File: config.mk
export PLATFORM = asap7
export DESIGN_NAME = note_selector
export DESIGN_NICKNAME = d
export VERILOG_FILES = /design/src/rtl/note_selector.sv
export SDC_FILE = /design/constraint.sdc
export NUM_CORES = 1
export LEC_CHECK = 0
export ABC_AREA = 1
export BUFFER_PORTS_ARGS = -buffer_cell BUFx2_ASAP7_75t_R
export CAP_MARGIN = 10
export CORE_MARGIN = 1.5
export CORE_UTILIZATION = 55
export CORNER = BC
export CTS_CLUSTER_SIZE = 8
export DETAILED_ROUTE_END_ITERATION = 10
export PLACE_DENSITY = 0.74
export RECOVER_POWER = 100
export SYNTH_ARGS = -nofsm -noshare
export SYNTH_HDL_FRONTEND = slang
export SYNTH_SLANG_ARGS = --single-unit
File: constraint.sdc
# times in ps, capacitances in fF
create_clock -name clk -period 490 [get_ports clk]
set_input_delay 49 -clock clk [delete_from_list [all_inputs] [get_ports clk]]
set_output_delay 49 -clock clk [all_outputs]
set_load 0.5 [all_outputs]
File: src/rtl/note_selector.sv
// Note selector front end: debounces four push-buttons into press pulses and
// drives a registered chromatic note frequency (C4..B4) in manual or auto-play mode.
module note_selector #(
  parameter int DEBOUNCE_CYCLES = 1000000,
  parameter int STEP_CYCLES     = 25000000,
  parameter int GAP_CYCLES      = 2500000
) (
  input  logic        clk,
  input  logic        rst,
  input  logic        btn_up,
  input  logic        btn_down,
  input  logic        btn_play,
  input  logic        btn_stop,
  output logic [11:0] freq,
  output logic [3:0]  note_idx,
  output logic        playing
);

  localparam int NB   = 4;
  localparam int DW   = (DEBOUNCE_CYCLES > 2) ? $clog2(DEBOUNCE_CYCLES) : 1;
  localparam int TMAX = (STEP_CYCLES > GAP_CYCLES) ? STEP_CYCLES : GAP_CYCLES;
  localparam int TW   = (TMAX > 2) ? $clog2(TMAX) : 1;

  localparam logic [DW-1:0] DB_LAST   = DW'(DEBOUNCE_CYCLES - 1);
  localparam logic [TW-1:0] STEP_LAST = TW'(STEP_CYCLES - 1);
  localparam logic [TW-1:0] GAP_LAST  = TW'(GAP_CYCLES - 1);

  typedef enum logic [1:0] {SILENT, HOLD, AUTO_NOTE, AUTO_GAP} state_t;

  function automatic logic [11:0] note_freq(input logic [3:0] idx);
    case (idx)
      4'd0:    note_freq = 12'd261;
      4'd1:    note_freq = 12'd277;
      4'd2:    note_freq = 12'd293;
      4'd3:    note_freq = 12'd311;
      4'd4:    note_freq = 12'd330;
      4'd5:    note_freq = 12'd349;
      4'd6:    note_freq = 12'd370;
      4'd7:    note_freq = 12'd392;
      4'd8:    note_freq = 12'd415;
      4'd9:    note_freq = 12'd440;
      4'd10:   note_freq = 12'd466;
      4'd11:   note_freq = 12'd494;
      default: note_freq = 12'd0;
    endcase
  endfunction

  // Bit order: 0 up, 1 down, 2 play, 3 stop.
  logic [NB-1:0] raw, sync1, sync2, level, level_q, press;
  logic [DW-1:0] db_cnt [NB];

  assign raw = {btn_stop, btn_play, btn_down, btn_up};

  always_ff @(posedge clk) begin
    if (rst) begin
      sync1   <= '0;
      sync2   <= '0;
      level   <= '0;
      level_q <= '0;
      press   <= '0;
      // NOTE: the counter array is reset element by element because a stuck
      // count after reset would shorten the first debounce window.
      for (int i = 0; i < NB; i++) db_cnt[i] <= '0;
    end else begin
      // NOTE: non-blocking assignments keep the synchroniser a true two-stage
      // shift register regardless of statement order.
      sync1   <= raw;
      sync2   <= sync1;
      level_q <= level;
      press   <= level & ~level_q;
      for (int i = 0; i < NB; i++) begin
        if (sync2[i] == level[i]) begin
          db_cnt[i] <= '0;
        end else if (db_cnt[i] == DB_LAST) begin
          level[i]  <= ~level[i];
          db_cnt[i] <= '0;
        end else begin
          db_cnt[i] <= db_cnt[i] + 1'b1;
        end
      end
    end
  end

  logic up, down, play, stop, step;
  assign up   = press[0];
  assign down = press[1];
  assign play = press[2];
  assign stop = press[3];
  assign step = up ^ down;  // coincident up/down cancel

  state_t        state, state_n;
  logic [3:0]    idx_n, idx_inc, idx_dec, idx_step;
  logic [TW-1:0] timer, timer_n;

  assign idx_inc  = (note_idx == 4'd11) ? 4'd0 : note_idx + 4'd1;
  assign idx_dec  = (note_idx == 4'd0) ? 4'd11 : note_idx - 4'd1;
  assign idx_step = up ? idx_inc : idx_dec;

  always_comb begin
    // NOTE: defaults first so every path assigns every output; no latches.
    state_n = state;
    idx_n   = note_idx;
    timer_n = timer;
    unique case (state)
      SILENT: begin
        if (stop) begin
          state_n = SILENT;
        end else if (play) begin
          state_n = AUTO_NOTE;
          timer_n = '0;
        end else if (step) begin
          idx_n   = idx_step;
          state_n = HOLD;
        end
      end
      HOLD: begin
        if (stop) begin
          state_n = SILENT;
        end else if (play) begin
          state_n = AUTO_NOTE;
          timer_n = '0;
        end else if (step) begin
          idx_n = idx_step;
        end
      end
      AUTO_NOTE: begin
        timer_n = '0;
        if (stop)                    state_n = SILENT;
        else if (play)               state_n = HOLD;
        else if (timer == STEP_LAST) state_n = AUTO_GAP;
        else                         timer_n = timer + 1'b1;
      end
      AUTO_GAP: begin
        timer_n = '0;
        if (stop) begin
          state_n = SILENT;
        end else if (play) begin
          state_n = HOLD;
        end else if (timer == GAP_LAST) begin
          idx_n   = idx_inc;
          state_n = AUTO_NOTE;
        end else begin
          timer_n = timer + 1'b1;
        end
      end
    endcase
  end

  // Outputs are computed from the next state so they line up with the state register.
  always_ff @(posedge clk) begin
    if (rst) begin
      state    <= SILENT;
      timer    <= '0;
      note_idx <= '0;
      freq     <= '0;
      playing  <= 1'b0;
    end else begin
      state    <= state_n;
      timer    <= timer_n;
      note_idx <= idx_n;
      freq     <= (state_n == HOLD || state_n == AUTO_NOTE) ? note_freq(idx_n) : 12'd0;
      playing  <= (state_n == AUTO_NOTE || state_n == AUTO_GAP);
    end
  end

endmodule

==> impl_metrics.ini, run 1 <==
[cts]
clk_path_buf_depth = 2
cts.sinks = 140
cts-root-buf = BUFx4
clk_pin_slew_ps = 12
post_cts_resized = 0
h-tree-depth = 4
clk_latency_ps = 63
numCtsBuffers = 17
tritoncts = done

[power_and_ir_drop]
p_int_mw = 0.7357
p_switching_mw = 0.1979
switching_share = 0.2119
clkPwrFrac = 0.522
cellPowerDensity_mw_per_mm2 = 8233
pwr-share-comb = 0.013
power_frac_seq = 0.465
ir_drop_mv = 3.139
leakagePower_nw = 69.78

[route]
dr_wl_m4_um = 77
drc_errors = 0
vias = 6309
ant_nets = 0
wl_m3_um = 675
wl_m2_um = 668
finalWirelength_mm = 1.443
wire_per_inst_um = 1.452
vias_per_cell = 6.347
drt_iter0_markers = 97
firstDrtPassIters = 4

[sta]
finalSetupTns_ps = 0
slew-limit-headroom = 0.7216
setup_viol = 0
finalCritPeriodShare = 0.6115
timing.fmax_ghz = 3.337
tightest_slew_ps = 89.09
fin_crit_ps = 299.7
fin_skew_ps = 5.836
rsz0062_at_grt = false
hold_violations = 0
drv_slew = 0
whs_ps = 10.76

[critical_path]
cpPeakStageDelay_ps = 53
crit_chain = INVx1 -> AO21x1 -> INVx1 -> NOR2x2 -> NAND2x1 -> NOR2x1 -> AND2x2 -> AO21x1 -> NAND2x1 -> NOR2x1
required_ps = 547
reg2reg_from = playing
worst_r2r_endpoint = timer[20]
reg2regPathDepth = 10
crit_fanout = 10
cp_top_family = simple AND/OR/NAND/NOR gates
critPathCaptureType = flop
cp-start-kind = flop
worst_path_max_delay_cell = DFFHQNx1
critical_path_class = reg2reg
worstPathArrival_ps = 357
regToRegSetupSlack_ps = 190
path_buf_inv = 2

[min_path]
hold_path_depth = 3
hold_end = sync1[3]
min_path_type = in2reg
hp-start = btn_stop

[synthesis]
synth_top_area_share = 0.3847
async_flop_share = 0
synth_seq_area_share = 0.3847
synth_seq_cells = 140
ys_types = 40
ys.flop_type = DFFHQNx1
yosysTopAreaCell = DFFHQNx1
avgSynthCellArea_um2 = 0.1245
netlist_top_cells_area = DFFHQNx1 38%, NAND2x1 9.0%, NOR2x1 7.3%, AND3x1 7.3%, INVx1 5.4%
yosys_warnings = 1
synth_area_um2 = 106.1
syn_inst = 852

[layout]
final_nets = 885
antenna_cells = 0
drive_gt1_frac = 0.1973
syn_to_final_growth_pct = 6.870

[grt]
gr-total-overflow = 0
grt_max_degree = 19
grt_pass1_vias = 5965
grt_use_total = 0.06516
grt_pass1_wl_mm = 2.522

[floorplanning]
die_area_um2 = 285.3
io_pins = 23
num_rows = 51
core-area_um2 = 191.1
die_x_um = 16.89
dieHeight_um = 16.89
initial_core_util = 0.5553

[placed_design]
place_congestion = 0.5308
port_buffers = 19
hpwlAfterDp_mm = 1.103

[run]
drv_cap = 0

[outcome]
status = completed
## per-stage QoR
stage / utilization / power [mW] / instances / setup slack, ps / instance area (µm²)
finish: 0.5934 / 0.9336 / 994 / 190.3 / 113.4
global route: 0.5934 / 0.9532 / 994 / 181.2 / 113.4
CTS: 0.6015 / 0.9389 / 994 / 221.7 / 114.9
detailed placement: 0.5695 / 0.4596 / 958 / 199.0 / 108.8
global placement: 0.5695 / 0.4595 / 958 / 204.2 / 108.8
floorplan: - / 0.4602 / 854 / 251.1 / 106.2
## layout by cell type (no fill, tap or decap), types with 2 or more instances in the layout
cell type    n
DFFHQNx1   140
NOR2x2      17
NOR3x1       4
OR4x1        4
AND3x1      90
AND2x2      33
AND2x4       2
AOI21x1     27
TIELOx1      3
NAND2x2      4
INVx2       11
OR3x1        2
NAND2x1    119
NOR2x1      93
AOI211x1     5
BUFx2       24
INVx3        6
OAI21x1     19
XOR2x2       9
BUFx10      16
BUFx4f       2
AND4x1      13
BUFx24       3
INVx1      137
AND5x1       7
INVx5        3
NAND3x1     14
OA21x2      20
AND3x4      10
AO21x1      39
INVx6        2
OR2x2        4
OA211x2      3
## worst register-to-register path, stage by stage, from the launching register on
cell and delay [ps]:
DFFHQNx1 53, INVx1 31, AO21x1 36, INVx1 44
NOR2x2 22, NAND2x1 20, NOR2x1 23, AND2x2 29
AO21x1 20, NAND2x1 9, NOR2x1 9
## layout make-up
class | instances | area [µm²]
Inverter | 150 | 6.780
Clock inverter | 9 | 0.8311
Tap cell | 102 | 2.974
Fill cell | 1050 | 77.70
Tie cell | 3 | 0.1312
Clock buffer | 23 | 4.986
Multi-Input combinational cell | 544 | 55.20
Sequential cell | 140 | 40.82
Timing Repair Buffer | 23 | 1.677
## sequential cells by signal, indices dropped and copies added (netlist names)
signal,cells
db_cnt,80
freq,9
level,4
level_q,4
note_idx,4
playing,1
press,4
state,1
sync1,4
sync2,4
timer,25
## cell usage after synthesis (all sizes together), types with 4 or more instances
master,count
INV,150
DFFHQN,140
NAND2,123
NOR2,110
AND3,101
AO21,40
AND2,35
AOI21,27
OA21,20
OAI21,19
BUF,17
NAND3,15
AND4,13
XOR2,9
AND5,7
AOI211,5
NOR3,5
OR4,5
OR2,4
## repair_timing
action / in CTS / in global routing
setup buffers: 0 / 0
hold endpoints to repair: 4 / 0
hold buffers: 4 / 0
## power by group through the flow
| stage | clock network, mW | registers (mW) | logic [mW] |
|---|---|---|---|
| CTS | 0.492 | 0.434 | 0.0129 |
| global route | 0.506 | 0.433 | 0.0133 |
| finish | 0.487 | 0.434 | 0.0126 |
| floorplan | 0 | 0.447 | 0.0129 |
| detailed placement | 0 | 0.447 | 0.0122 |
| global placement | 0 | 0.447 | 0.0121 |
## worst max-delay path by stage
| stage | end | cells past startpoint | slack [ps] | startpoint |
|---|---|---|---|---|
| CTS | timer[8] | 11 | 222 | timer[0] |
| global route | timer[24] | 10 | 181 | playing |
| finish | timer[20] | 10 | 190 | playing |
| global placement | db_cnt[2][11] | 7 | 204 | rst |
| detailed placement | db_cnt[2][12] | 7 | 199 | rst |
| floorplan | timer[5] | 12 | 251 | timer[0] |
## per-layer routing
metal | share of wire | GRT usage | vias to the layer above
M4 | 0.053 | 0.01912 | 18
M6 | 0 | 0 | 0
M3 | 0.47 | 0.1234 | 154
M7 | 0 | 0 | -
M2 | 0.46 | 0.1602 | 3385
M5 | 0.015 | 0.01562 | 0
M1 | - | - | 2752
## kinds of logic (layout without fill, tap and decap cells)
group | Yosys count | in the layout | synth area share
DFF | 140 | 140 | 0.3847
buffers and inverters | 167 | 205 | 0.08175
xor gates and xnor gates | 9 | 9 | 0.01360
other | 1 | 3 | 0.0004122
AOI/OAI and AO/OA | 115 | 115 | 0.1158
and+or+nand+nor | 420 | 420 | 0.4037
Note: power is estimated with default switching activity, not from simulation.
==> run 2: changes to the inputs <==
==> constraint.sdc (replaced) <==
# times in ps, capacitances in fF
create_clock -name clk -period 305 [get_ports clk]
set_input_delay 30.5 -clock clk [delete_from_list [all_inputs] [get_ports clk]]
set_output_delay 30.5 -clock clk [all_outputs]
set_load 0.5 [all_outputs]
==> impl_metrics.ini, run 2 (synthesized netlist as in run 1, its figures left out) <==
[route]
firstDrtPassIters = 2
finalWirelength_mm = 1.461
drt_iter0_markers = 126
wire_per_inst_um = 1.465
drc_errors = 0
vias = 6294
vias_per_cell = 6.313
ant_nets = 0

[run]
drv_cap = 0

[placed_design]
place_congestion = 0.5368
port_buffers = 19
pre_cts_ws_ps = 45.61
hpwlAfterDp_mm = 1.090
placedInstanceArea_um2 = 109.0

[grt]
grt_use_total = 0.06662
gr-total-overflow = 0
grt_pass1_vias = 6056
grt_pass1_wl_mm = 2.598
grt_max_degree = 18

[critical_path]
required_ps = 362
crit_chain = INVx4 -> AO21x1 -> INVx1 -> NOR2x2 -> NAND2x1 -> NOR2x2 -> AND2x2 -> AO21x1 -> NAND2x1 -> NOR2x1
worst_path_max_delay_cell = DFFHQNx1
cp-start-kind = flop
critPathCaptureType = flop
cpPeakStageDelay_ps = 58
worstPathArrival_ps = 335
regToRegSetupSlack_ps = 27
critical_path_class = reg2reg
crit_fanout = 10

[sta]
timing.fmax_ghz = 3.601
fin_ws_ps = 27.30
finalCritPeriodShare = 0.9105
finalSetupTns_ps = 0
fin_crit_ps = 277.7
drv_slew = 0
rsz0062_at_grt = false
whs_ps = 3.810
hold_violations = 0
fin_skew_ps = 4.151
setup_viol = 0
tightest_slew_ps = 77.25
slew-limit-headroom = 0.7586

[layout]
reg_top3 = db_cnt (80), timer (25), freq (9)
antenna_cells = 0
drive_gt1_frac = 0.2011
regMostFlops = db_cnt
layout_common_cells = 140 x DFFHQNx1, 137 x INVx1, 117 x NAND2x1
multiInputGateArea_um2 = 55.26
final_area_um2 = 113.3
num-fill-cells = 1040
mostFrequentLayoutCell = DFFHQNx1
final_nets = 891
syn_to_final_growth_pct = 6.788
largest_register_ffs = 80
fin_util = 0.5930
register_area_um2 = 40.82

[floorplanning]
num_rows = 51
die_area_um2 = 285.3
initial_core_util = 0.5553
core-area_um2 = 191.1
io_pins = 23
die_x_um = 16.89
dieHeight_um = 16.89

[cts]
cts.sinks = 140
cts_setup_buffers = 0
clk_path_buf_depth = 2
numCtsBuffers = 17
post_cts_resized = 0
cts-root-buf = BUFx4
clk_pin_slew_ps = 12
tritoncts = done
clk_latency_ps = 62
h-tree-depth = 4

[min_path]
min_path_type = in2reg

[power_and_ir_drop]
ir_drop_mv = 5.067
cellPowerDensity_mw_per_mm2 = 12670
leakagePower_nw = 69.56

[outcome]
status = completed
[run 2: cell count changes in the layout (fill, tap and decap cells not counted), moves of 2 or more]
cell	previous run	this run
BUFx24	3	1
INVx3	6	4
BUFx4f	2	5
BUFx12	0	2
INVx6	2	0
INVx5	3	1
BUFx3	0	2
NAND2x1	119	117
BUFx2	24	28
NAND2x2	4	6
[run 2: final timing paths]
path / cells past startpoint / endpoint / from
max: 10 / timer[20] / playing
min: 4 / sync1[0] / btn_up
max reg2reg: 10 / timer[20] / playing
min reg2reg: 1 / press[3] / level_q[3]
[run 2: repair_timing]
action	4_1_cts	5_1_grt
hold buffers	8	0
hold endpoints to repair	4	0
endpoints found under the setup margin	0	0
[run 2: worst max-delay path: cells and delay by family, from the launching register on]
family          cells  cell delay (ps)
simple gates        6              103
flops               1               58
buf+inv             2               59
compound gates      2               50
[run 2: cell type report]
cell class / count / area share
sequential: 140 / 0.3603
multi-input combinational: 544 / 0.4876
tap: 102 / 0.02625
timing repair buffer: 29 / 0.01891
inverter: 150 / 0.06009
tie: 3 / 0.001158
clock inverter: 3 / 0.002187
clock buffer: 26 / 0.04349
[run 2: metal layers]
metal	vias to the layer above	track usage	routed length, µm
M1	2761	-	-
M4	24	0.01664	77
M3	169	0.1268	689
M7	-	0	0
M6	0	0	0
M2	3340	0.1641	670
M5	0	0.01775	24
[run 2: metrics by stage]
| step | std cells | power [mW] |
|---|---|---|
| final | 997 | 1.436 |
| after global routing | 997 | 1.465 |
| after CTS | 997 | 1.445 |
| after detailed placement | 960 | 0.7393 |
| after global placement | 960 | 0.7392 |
| after floorplan | 854 | 0.7392 |
[run 2: power breakdown]
group	internal, mW	switching, mW
Clock	0.445	0.271
Sequential	0.696	0.00187
Combinational	0.00856	0.0137
Total	1.15	0.287
==> run 3: changes to the inputs <==
--- a/config.mk
+++ b/config.mk
@@ -8,12 +8,14 @@
 export ABC_AREA = 1
 export BUFFER_PORTS_ARGS = -buffer_cell BUFx2_ASAP7_75t_R
 export CAP_MARGIN = 10
+export CELL_PAD_IN_SITES_DETAIL_PLACEMENT = 0
+export CELL_PAD_IN_SITES_GLOBAL_PLACEMENT = 1
 export CORE_MARGIN = 1.5
-export CORE_UTILIZATION = 55
+export CORE_UTILIZATION = 50
 export CORNER = BC
 export CTS_CLUSTER_SIZE = 8
 export DETAILED_ROUTE_END_ITERATION = 10
-export PLACE_DENSITY = 0.74
+export PLACE_DENSITY_LB_ADDON = 0.1
 export RECOVER_POWER = 100
 export SYNTH_ARGS = -nofsm -noshare
 export SYNTH_HDL_FRONTEND = slang
==> impl_metrics.ini, run 3 (synthesized netlist as in run 1, its figures left out) <==
[grt]
grt_use_total = 0.06518
grt_max_degree = 18
grt_pass1_wl_mm = 2.698
gr-total-overflow = 0
grt_pass1_vias = 6206

[placed_design]
pre_cts_ws_ps = 45.86
hpwlAfterDp_mm = 1.194
place_congestion = 0.5620
port_buffers = 19
dp.cells = 964

[sta]
tightest_slew_ps = 79.50
fin_crit_ps = 275.4
hold_violations = 0
whs_ps = 5.460
finalCritPeriodShare = 0.9029
setup_viol = 0
fin_skew_ps = 4.713
slew-limit-headroom = 0.7515
finalSetupTns_ps = 0
fin_ws_ps = 29.61
timing.fmax_ghz = 3.631
drv_slew = 0
rsz0062_at_grt = false

[critical_path]
path_buf_inv = 2
crit_fanout = 10
worst_path_max_delay_cell = DFFHQNx1
critPathCaptureType = flop
cp_top_family = simple AND/OR/NAND/NOR gates
cpPeakStageDelay_ps = 58
cp-start-kind = flop
worstPathArrival_ps = 335
required_ps = 365
critical_path_class = reg2reg
crit_chain = INVx4 -> AO21x1 -> INVx1 -> NOR2x2 -> NAND2x2 -> NOR2x2 -> AND2x2 -> AO21x1 -> NAND2x1 -> NOR2x1

[layout]
mostFrequentLayoutCell = DFFHQNx1
drive_gt1_frac = 0.2071
reg_top3 = db_cnt (80), timer (25), freq (9)
register_area_um2 = 40.82
antenna_cells = 0
regMostFlops = db_cnt
num-fill-cells = 1081
multiInputGateArea_um2 = 55.32
final_nets = 891
largest_register_ffs = 80
syn_to_final_growth_pct = 8.423
layout_common_cells = 140 x DFFHQNx1, 135 x INVx1, 118 x NAND2x1
final_cells = 1004

[cts]
tritoncts = done
clk_pin_slew_ps = 13
numCtsBuffers = 17
h-tree-depth = 4
cts-root-buf = BUFx4
clk_path_buf_depth = 2
cts.sinks = 140
clk_latency_ps = 63

[power_and_ir_drop]
finalPower_mw = 1.614
ir_drop_mv = 5.815
leakagePower_nw = 71.23
cellPowerDensity_mw_per_mm2 = 14030

[floorplanning]
die_x_um = 17.57
die_area_um2 = 308.6
io_pins = 23
initial_core_util = 0.5105
dieHeight_um = 17.57
num_rows = 53
core-area_um2 = 207.9

[route]
firstDrtPassIters = 4
ant_nets = 0
wire_per_inst_um = 1.570
drt_iter0_markers = 117
drc_errors = 0
vias = 6424
vias_per_cell = 6.398
finalWirelength_mm = 1.576

[outcome]
status = completed

[min_path]
min_path_type = in2reg

[run]
drv_cap = 0
-- run 3: path summary, 6_finish.rpt --
kind | from | endpoint | slack [ps] | cells past startpoint
setup / recovery | playing | timer[20] | 30 | 10
hold / removal | btn_up | sync1[0] | 5 | 4
setup reg to reg | playing | timer[20] | 30 | 10
hold reg to reg | sync1[2] | sync2[2] | 31 | 1
-- run 3: worst register-to-register path, stage delays in order (launching register included) --
cell and delay [ps]:
DFFHQNx1 58, INVx4 15, AO21x1 33, INVx1 45, NOR2x2 27, NAND2x2 18, NOR2x2 15, AND2x2 25
AO21x1 20, NAND2x1 9, NOR2x1 9
-- run 3: report_power, final --
| part | internal, mW | switching [mW] | total [mW] |
|---|---|---|---|
| clock | 0.589 | 0.306 | 0.896 |
| sequential | 0.695 | 0.00183 | 0.696 |
| combinational | 0.00840 | 0.0139 | 0.0224 |
| total | 1.29 | 0.322 | 1.61 |
-- run 3: timing repair --
item,CTS,global route
hold endpoints to repair,4,0
hold buffers,8,0
gates resized for setup,0,0
setup buffers,0,0
-- run 3: per-layer routing --
metal	track usage	routed length, µm	vias up
M4	0.02122	85	21
M6	0	0	0
M7	0	0	-
M1	-	-	2764
M5	0.01200	18	0
M3	0.1365	789	161
M2	0.1457	683	3478
-- run 3: area by class of cell --
type | instances | area share
clock buffers | 25 | 0.05297
clock inverters | 7 | 0.005449
flip-flops and latches | 140 | 0.3548
tie cells | 3 | 0.001141
inverters | 150 | 0.05943
repair buffers | 29 | 0.01850
multi-input cells | 544 | 0.4808
well taps | 106 | 0.02687
-- run 3: stage by stage --
stage	util	area, µm²
floorplan	-	106.2
global placement	0.5250	109.1
detailed placement	0.5250	109.1
CTS	0.5601	116.4
global route	0.5535	115.1
finish	0.5535	115.1
